**config.mk**
```make
export PLATFORM = ihp-sg13g2
export DESIGN_NAME = key_step_ctrl
export DESIGN_NICKNAME = d
export VERILOG_FILES = /design/src/rtl/key_step_ctrl.sv
export SDC_FILE = /design/constraint.sdc
export NUM_CORES = 1
export LEC_CHECK = 0
export BUFFER_PORTS_ARGS = -buffer_cell sg13g2_buf_4
export CAP_MARGIN = 10
export CORE_MARGIN = 22
export CORE_UTILIZATION = 50
export CTS_BUF_LIST = sg13g2_buf_16
export DETAILED_ROUTE_END_ITERATION = 10
export PLACE_DENSITY = 0.8
export SLEW_MARGIN = 20
export SYNTH_ARGS = -nofsm -noshare
export SYNTH_HDL_FRONTEND = slang
export SYNTH_SLANG_ARGS = --single-unit
```
**constraint.sdc**
```tcl
create_clock -name clk -period 2.8 [get_ports clk]
set_input_delay 0.28 -clock clk [delete_from_list [all_inputs] [get_ports clk]]
set_output_delay 0.28 -clock clk [all_outputs]
set_load 0.03 [all_outputs]
```
**src/rtl/key_step_ctrl.sv**
```systemverilog
// rtl/key_step_ctrl.sv - DE2 key/switch front end producing step, reset and auto-run events
//
// Turns raw active-low push buttons and slide switches into clean single-cycle
// control events for a processor clocked from clk that advances on step_pulse.
//
// Ports:
//   clk         system clock (CLOCK_50)
//   reset       synchronous active-high block reset
//   keys_n[3:0] raw KEY inputs, active-low, asynchronous (3 = step, 0 = cpu reset)
//   run_en      raw switch, 1 selects auto-run stepping
//   rate[1:0]   raw switches, auto period = AUTO_BASE << rate
//   key_down    debounced key levels, 1 = pressed
//   step_pulse  one-cycle processor step enable
//   cpu_reset   processor reset, active-high, stretched after release
//   step_count  steps issued since the last cpu_reset
module key_step_ctrl #(
    parameter int DEBOUNCE_CYCLES = 500000,
    parameter int AUTO_BASE       = 12500000,
    parameter int RST_STRETCH     = 16
) (
    input  logic        clk,
    input  logic        reset,
    input  logic [3:0]  keys_n,
    input  logic        run_en,
    input  logic [1:0]  rate,
    output logic [3:0]  key_down,
    output logic        step_pulse,
    output logic        cpu_reset,
    output logic [15:0] step_count
);

    localparam int CW = $clog2(DEBOUNCE_CYCLES);
    localparam int TW = $clog2(AUTO_BASE) + 3;
    localparam int SW = $clog2(RST_STRETCH + 1);

    // Synchronizers plus one registered sample stage feeding the debouncers.
    logic [3:0] key_s1, key_s2, key_smp;
    logic       run_s1, run_s2;
    logic [1:0] rate_s1, rate_s2;

    // Debounce state
    logic [3:0]    deb, deb_next;
    logic [CW-1:0] deb_cnt  [4];
    logic [CW-1:0] cnt_next [4];
    logic [3:0]    pressed;
    logic          deb3_d;

    // Reset stretch
    logic [SW-1:0] stretch, stretch_next;
    logic          cpu_next;

    // Auto-run timer
    logic [TW-1:0] timer, timer_next;
    logic [TW:0]   period_m1;
    logic          tick;
    logic          manual;
    logic          step_next;

    assign pressed  = ~key_smp;
    assign key_down = deb;

    always_comb begin
        deb_next = deb;
        for (int i = 0; i < 4; i++) begin
            cnt_next[i] = '0;
            if (pressed[i] != deb[i]) begin
                if (deb_cnt[i] == CW'(DEBOUNCE_CYCLES - 1)) begin
                    deb_next[i] = ~deb[i];
                end else begin
                    cnt_next[i] = deb_cnt[i] + 1'b1;
                end
            end
        end
    end

    // cpu_reset follows the next-state debounced KEY[0] so it rises on the
    // same edge as key_down[0]; the stretch counter counts up to RST_STRETCH
    // after the hold condition drops.
    always_comb begin
        stretch_next = stretch;
        cpu_next     = 1'b0;
        if (reset || deb_next[0]) begin
            stretch_next = '0;
            cpu_next     = 1'b1;
        end else if (stretch != SW'(RST_STRETCH)) begin
            stretch_next = stretch + 1'b1;
            cpu_next     = 1'b1;
        end
    end

    assign period_m1 = ((TW+1)'(AUTO_BASE) << rate_s2) - (TW+1)'(1);

    // A rate change is detected one stage early (s1 vs s2) so the timer
    // restarts from 0 on the same edge the synchronized rate changes.
    always_comb begin
        timer_next = timer;
        tick       = 1'b0;
        if (!run_s2 || cpu_reset || (rate_s1 != rate_s2)) begin
            timer_next = '0;
        end else if ({1'b0, timer} == period_m1) begin
            timer_next = '0;
            tick       = 1'b1;
        end else begin
            timer_next = timer + 1'b1;
        end
    end

    assign manual    = deb[3] & ~deb3_d & ~run_s2;
    assign step_next = (manual | tick) & ~cpu_next;

    always_ff @(posedge clk) begin
        if (reset) begin
            key_s1     <= 4'hF;
            key_s2     <= 4'hF;
            key_smp    <= 4'hF;
            run_s1     <= 1'b0;
            run_s2     <= 1'b0;
            rate_s1    <= 2'b00;
            rate_s2    <= 2'b00;
            deb        <= 4'h0;
            for (int i = 0; i < 4; i++) begin
                deb_cnt[i] <= '0;
            end
            deb3_d     <= 1'b0;
            stretch    <= '0;
            cpu_reset  <= 1'b1;
            timer      <= '0;
            step_pulse <= 1'b0;
            step_count <= 16'h0000;
        end else begin
            key_s1     <= keys_n;
            key_s2     <= key_s1;
            key_smp    <= key_s2;
            run_s1     <= run_en;
            run_s2     <= run_s1;
            rate_s1    <= rate;
            rate_s2    <= rate_s1;
            deb        <= deb_next;
            for (int i = 0; i < 4; i++) begin
                deb_cnt[i] <= cnt_next[i];
            end
            deb3_d     <= deb[3];
            stretch    <= stretch_next;
            cpu_reset  <= cpu_next;
            timer      <= timer_next;
            step_pulse <= step_next;
            if (cpu_next) begin
                step_count <= 16'h0000;
            end else begin
                step_count <= step_count + {15'd0, step_pulse};
            end
        end
    end

endmodule

```
==> flow_metrics.py, run 1 <==
metrics = {
    "setup_path": {
        "reg2regPathDepth": 8,
        "critPathLaunchType": "register",
        "path_class": "reg2reg",
        "end_kind": "register",
        "critPathRequiredTime_ns": 2.96,
        "cp_max_fo": 8,
        "cp_data_arrival_time_ns": 1.83,
    },
    "timing": {
        "slew_viol_final": 0,
        "fin_crit_sh_pct": 59.6,
        "max-slew-margin-rel_pct": 85.1,
        "worst_pin_slew_ns": 0.374,
        "fanout_violations": 1,
        "clock-skew-final_ns": 0.00459,
        "hold_viol_final": 0,
        "setup-violations-final": 0,
        "fin_tns_setup_ns": 0,
        "grt_setup_unrepaired": "no",
        "fmaxAchievable_mhz": 599,
        "period_needed_ns": 1.67,
        "setup_ws_ns": 1.13,
    },
    "clock_network": {
        "h-tree-depth": 5,
        "clk_pin_slew_worst_paths_ns": 0.02,
        "clock-sinks": 149,
        "post-cts-setup-buffers": 0,
        "cts_tree": "done",
        "hold_buffers": 0,
        "numCtsBuffers": 49,
        "cts_resized": 0,
        "cts_buffer_depth": 3,
        "clock_latency_ns": 0.28,
        "clockRootBuffer": "buf_16",
    },
    "grt": {
        "track_usage_pct": 5.95,
        "gr-total-overflow": 0,
        "grt_max_degree": 17,
        "grt_pass1_wl_mm": 29.2,
        "grt_pass1_vias": 4843,
        "antenna_found_initial": 0,
    },
    "floorplan": {
        "nWellTaps": 0,
        "start_util_pct": 50.4,
        "num_io_pins": 31,
        "die_h_um": 204,
        "fp.dieArea_mm2": 0.0416,
        "dieWidth_um": 204,
        "num_rows": 42,
        "core_mm2": 0.0254,
    },
    "detailed_routing": {
        "drc": 0,
        "metal3_wirelength_mm": 7.11,
        "vias_per_cell": 5.16,
        "dr_wl_metal4_um": 216,
        "firstDrtPassIters": 4,
        "wl_metal2_mm": 10.4,
        "detail_route.iter0.violations": 198,
        "avgRoutedWirePerCell_um": 19.3,
        "wl_mm": 17.7,
        "dr_total_vias": 4721,
        "ant_nets": 0,
    },
    "synthesis": {
        "syn_avg_cell_area_um2": 18.3,
        "seq_area_frac_synth_pct": 57.0,
        "syn_area_mm2": 0.0128,
        "syn_inst": 699,
        "synth_flop_cell": "dfrbpq_1",
        "ys_ff_latch": 149,
        "synth_cell_type_count": 32,
        "yosys_warnings": 1,
    },
    "placed_design": {
        "dp.cells": 855,
        "gp_congestion": 0.519,
        "pre_cts_slack_ns": 1.11,
        "io_buffer_count": 30,
        "dpl_cell_area_mm2": 0.0141,
        "place_hpwl_mm": 12.4,
    },
    "power": {
        "power_density_mw_per_mm2": 388,
        "peakVddDrop_uv": 4220,
        "leakagePower_nw": 683,
    },
    "min_path": {
        "hold_path.class": "in2reg",
        "hold_depth": 2,
    },
    "layout": {
        "final_cells": 915,
        "drive_gt1_share_pct": 9.18,
        "n_antenna_cell": 0,
        "area_growth_pct": 27.9,
        "postLayoutCellArea_mm2": 0.0164,
        "finalNetCount": 915,
    },
    "run": {
        "drv_cap": 0,
    },
    "run_status": {
        "violations": "max-fanout violations",
        "outcome": "finished, violations left",
    },
}
[cell usage in the layout (no fill, tap or decap)]
cell      synthesis  layout
inv_1            22      33
or2_1            14      14
nand4_1          31      31
buf_1            26      20
or3_1             8       8
nor2_2            2       2
nand3b_1          3       3
mux2_1            1       1
nor3_1           11      11
buf_4             3      30
nor2b_1          16      16
and2_1           12      12
nor4_2            2       2
tiehi             1     149
nor2_1          133     133
xor2_1           66      66
nand3_1          33      33
or4_1             1       1
nor4_1           12      12
buf_16            0      49
nand2_1          42      42
dfrbpq_1        149     149
xnor2_1          56      56
a22oi_1           2       2
and4_1           14      14
and3_1            1       1
a21oi_1           6       6
nand2b_1          7       7
nor3_2            1       1
a221oi_1          1       1
o21ai_1          10      10
[flip-flops by register name, summed over array words and instances, names as in the netlist, 2 cells and up]
name,flops
step_count,16
timer,27
key_down,4
rate_s1,2
key_s2,4
stretch,5
rate_s2,2
deb_cnt,76
key_smp,4
key_s1,4
[routing by layer]
metal	GRT usage (%)	vias up	part of all wire, %
Metal5	0	-	0
Metal3	8.82	40	40
Metal4	0	0	1.2
Metal2	15.8	1999	59
Metal1	-	2682	-
[final timing paths]
kind / start / to / slack, ns
setup / recovery: deb_cnt[0][1] / step_count[10] / 1.13
hold / removal: rate[0] / rate_s1[0] / 0.15
setup reg to reg: deb_cnt[0][1] / step_count[10] / 1.13
hold reg to reg: run_s1 / run_s2 / 0.27
[layout make-up]
cell class                      count  area [um^2]
Tie cell                          149         1080
Timing Repair Buffer               50          581
Fill cell                        1173         9010
Clock inverter                     11         59.9
Clock buffer                       49         2220
Sequential cell                   149         7300
Multi-Input combinational cell    485         5000
Inverter                           22          120
[power breakdown]
group	internal (mW)	switching, mW
Combinational	0.0170	0.0378
Clock	2.54	0.867
Sequential	2.88	0.00660
Total	5.44	0.911
[stage by stage]
| step | hold WS [ns] | power [mW] | util (%) |
|---|---|---|---|
| 2_1_floorplan | 0.246 | 2.95 | - |
| 3_3_place_gp | 0.267 | 2.96 | 55.5 |
| 3_5_place_dp | 0.270 | 2.96 | 55.5 |
| 4_1_cts | 0.130 | 6.39 | 64.5 |
| 5_1_grt | 0.124 | 6.51 | 64.5 |
| 6_report | 0.149 | 6.36 | 64.5 |
[cell families (layout without fill, tap and decap cells)]
group / count (synthesis) / in the layout / share of synthesized area, %
other: 1 / 149 / 0.0567
AOI/OAI and AO/OA: 19 / 19 / 1.42
xor gates and xnor gates: 122 / 122 / 13.8
muxes: 1 / 1 / 0.142
and+or+nand+nor: 343 / 343 / 23.7
DFF: 149 / 149 / 57.0
buffers and inverters: 64 / 132 / 3.79
[worst max-delay path: stages, from the launching register on]
cell and delay, ns:
dfrbpq_1 0.21, and4_1 0.21, and2_1 0.14, nand4_1 0.16, mux2_1 0.20, nand4_1 0.20, buf_1 0.18, buf_1 0.16
nor2_1 0.08
[cell usage after synthesis, types with 2 or more instances]
cell type  count  area, um^2
buf_1         26         189
dfrbpq_1     149        7300
nor3_1        11        99.8
nand2_1       42         305
a21oi_1        6        54.4
and4_1        14         203
buf_4          3        43.5
nand3b_1       3        38.1
or3_1          8         102
xor2_1        66         958
inv_1         22         120
nor2_2         2        21.8
nand3_1       33         299
o21ai_1       10        90.7
or2_1         14         127
and2_1        12         109
nor2_1       133         965
nor2b_1       16         145
a22oi_1        2        21.7
nand4_1       31         337
nor4_1        12         131
xnor2_1       56         813
buf_2         12         109
nand2b_1       7        63.5
nor4_2         2        43.5
Note: power is estimated with default switching activity, not from simulation.
==> run 2, diff against run 1 <==
Clock period 2.8 ns to 1.7 ns, I/O delays scaled along.
==> flow_metrics.py, run 2 (synthesized netlist as in run 1, its figures left out) <==
metrics = {
    "setup_path": {
        "critPathRequiredTime_ns": 1.85,
        "path_class": "reg2reg",
        "critPathLaunchType": "register",
        "r2r-end": "step_count[3]",
        "cp_data_arrival_time_ns": 1.66,
        "reg2regPathDepth": 8,
        "path_cells": "nand3_1, nor4_1, nand4_1, mux2_1, nand4_1, buf_2, buf_1, nor2_1",
        "cp_common_cell": "nand4_1",
        "slowest_stage": "mux2_1",
        "crit_buf_inv": 2,
        "cp_max_fo": 8,
        "r2r_setup_slack_ns": 0.20,
        "end_kind": "register",
        "path_delay_family": "simple AND/OR/NAND/NOR gates",
        "slowest_delay_ns": 0.21,
        "r2r-start": "deb_cnt[0][15]",
    },
    "layout": {
        "num-fill-cells": 1176,
        "seq_area_mm2": 0.00730,
        "drive_gt1_share_pct": 9.46,
        "final_cells": 920,
        "multi_input_area_mm2": 0.00500,
        "largest_reg_flops": 76,
        "n_antenna_cell": 0,
        "reg.largest.list": "deb_cnt x76, timer x27, step_count x16",
        "area_growth_pct": 28.2,
        "utilization_pct": 64.7,
        "finalNetCount": 920,
        "top_register": "deb_cnt",
        "mostFrequentLayoutCells": "dfrbpq_1, tiehi, nor2_1",
    },
    "detailed_routing": {
        "firstDrtPassIters": 4,
        "wl_metal2_mm": 10.8,
        "detail_route.iter0.violations": 158,
        "vias_per_cell": 5.08,
        "wl_mm": 17.9,
        "metal3_wirelength_mm": 6.89,
        "drc": 0,
        "ant_nets": 0,
        "dr_total_vias": 4674,
        "avgRoutedWirePerCell_um": 19.5,
        "dr_wl_metal4_um": 215,
    },
    "timing": {
        "setup-violations-final": 0,
        "grt_setup_unrepaired": "no",
        "fanout_violations": 1,
        "slew_viol_final": 0,
        "period_needed_ns": 1.50,
        "fin_tns_setup_ns": 0,
        "fin_crit_sh_pct": 88.4,
        "hold_viol_final": 0,
        "max-slew-margin-rel_pct": 85.8,
        "worst_pin_slew_ns": 0.356,
        "fmaxAchievable_mhz": 665,
        "clock-skew-final_ns": 0.00873,
    },
    "grt": {
        "grt_pass1_vias": 4873,
        "gr-total-overflow": 0,
        "track_usage_pct": 5.97,
        "antenna_found_initial": 0,
        "grt_max_degree": 17,
        "grt_pass1_wl_mm": 29.3,
    },
    "clock_network": {
        "clock_latency_ns": 0.29,
        "clockRootBuffer": "buf_16",
        "h-tree-depth": 5,
        "hold_buffers": 0,
        "numCtsBuffers": 49,
        "clock-sinks": 149,
        "clk_pin_slew_worst_paths_ns": 0.02,
        "cts_buffer_depth": 3,
        "cts_tree": "done",
    },
    "placed_design": {
        "dp.cells": 858,
        "io_buffer_count": 30,
        "gp_congestion": 0.518,
        "place_hpwl_mm": 12.3,
    },
    "min_path": {
        "hold_depth": 2,
        "whs_endpoint": "rate_s1[1]",
        "min-delay-start": "rate[1]",
        "hold_path.class": "in2reg",
    },
    "floorplan": {
        "fp.dieArea_mm2": 0.0416,
        "start_util_pct": 50.4,
        "num_io_pins": 31,
        "num_rows": 42,
        "core_mm2": 0.0254,
        "nWellTaps": 0,
        "die_h_um": 204,
        "dieWidth_um": 204,
    },
    "run": {
        "drv_cap": 0,
    },
    "run_status": {
        "outcome": "finished, violations left",
        "violations": "max-fanout violations",
    },
    "power": {
        "power_density_mw_per_mm2": 638,
        "leakagePower_nw": 679,
        "peakVddDrop_uv": 6890,
    },
}
run 2: cell count changes in the layout (fill, tap and decap cells not counted):
cell / before / now
buf_1: 20 / 22
buf_2: 0 / 3
run 2: layout make-up:
class                           instances  share of cell area [%]
Timing Repair Buffer                   55                    3.79
Sequential cell                       149                    44.5
Multi-Input combinational cell        485                    30.5
Tie cell                              149                    6.59
Clock inverter                         11                   0.365
Clock buffer                           49                    13.5
Inverter                               22                   0.730
run 2: what timing repair did:
item	CTS	global route
setup buffers	0	2
endpoints found under the setup margin	0	13
gates resized for setup	0	0
run 2: worst max-delay path by stage:
stage / from / endpoint / slack (ns) / cells after the start
after global routing: deb_cnt[0][15] / step_count[3] / 0.03 / 8
after global placement: deb_cnt[0][0] / step_count[6] / 0.22 / 7
after floorplan: step_count[0] / step_count[15] / 0.34 / 7
final: deb_cnt[0][15] / step_count[3] / 0.20 / 8
after detailed placement: deb_cnt[0][15] / step_count[3] / 0.13 / 7
after CTS: deb_cnt[0][15] / step_count[9] / 0.11 / 7
run 2: worst register-to-register path, stage delays in order, from the launching register on:
cell and delay [ns]:
dfrbpq_1 0.20, nand3_1 0.15, nor4_1 0.16, nand4_1 0.18, mux2_1 0.21, nand4_1 0.11
buf_2 0.12, buf_1 0.15, nor2_1 0.10
run 2: per-stage QoR:
stage / instance area [um^2] / setup slack [ns] / hold slack, ns / total power, mW
after global placement: 14100 / 0.217 / 0.249 / 4.88
after detailed placement: 14100 / 0.129 / 0.248 / 4.88
final: 16400 / 0.197 / 0.0329 / 10.5
after floorplan: 13900 / 0.342 / 0.246 / 4.86
after CTS: 16400 / 0.114 / 0.0155 / 10.5
after global routing: 16400 / 0.0331 / 0.000150 / 10.7
run 2: layer usage:
metal / vias to the layer above / track usage, % / part of all wire [%]
Metal1: 2685 / - / -
Metal5: - / 0 / 0
Metal3: 42 / 8.62 / 38
Metal4: 0 / 0 / 1.2
Metal2: 1947 / 16.1 / 60
run 2: power breakdown:
| part | internal (mW) | switching, mW |
|---|---|---|
| Clock | 4.19 | 1.43 |
| Combinational | 0.0278 | 0.0646 |
| Sequential | 4.75 | 0.0117 |
| Total | 8.97 | 1.51 |
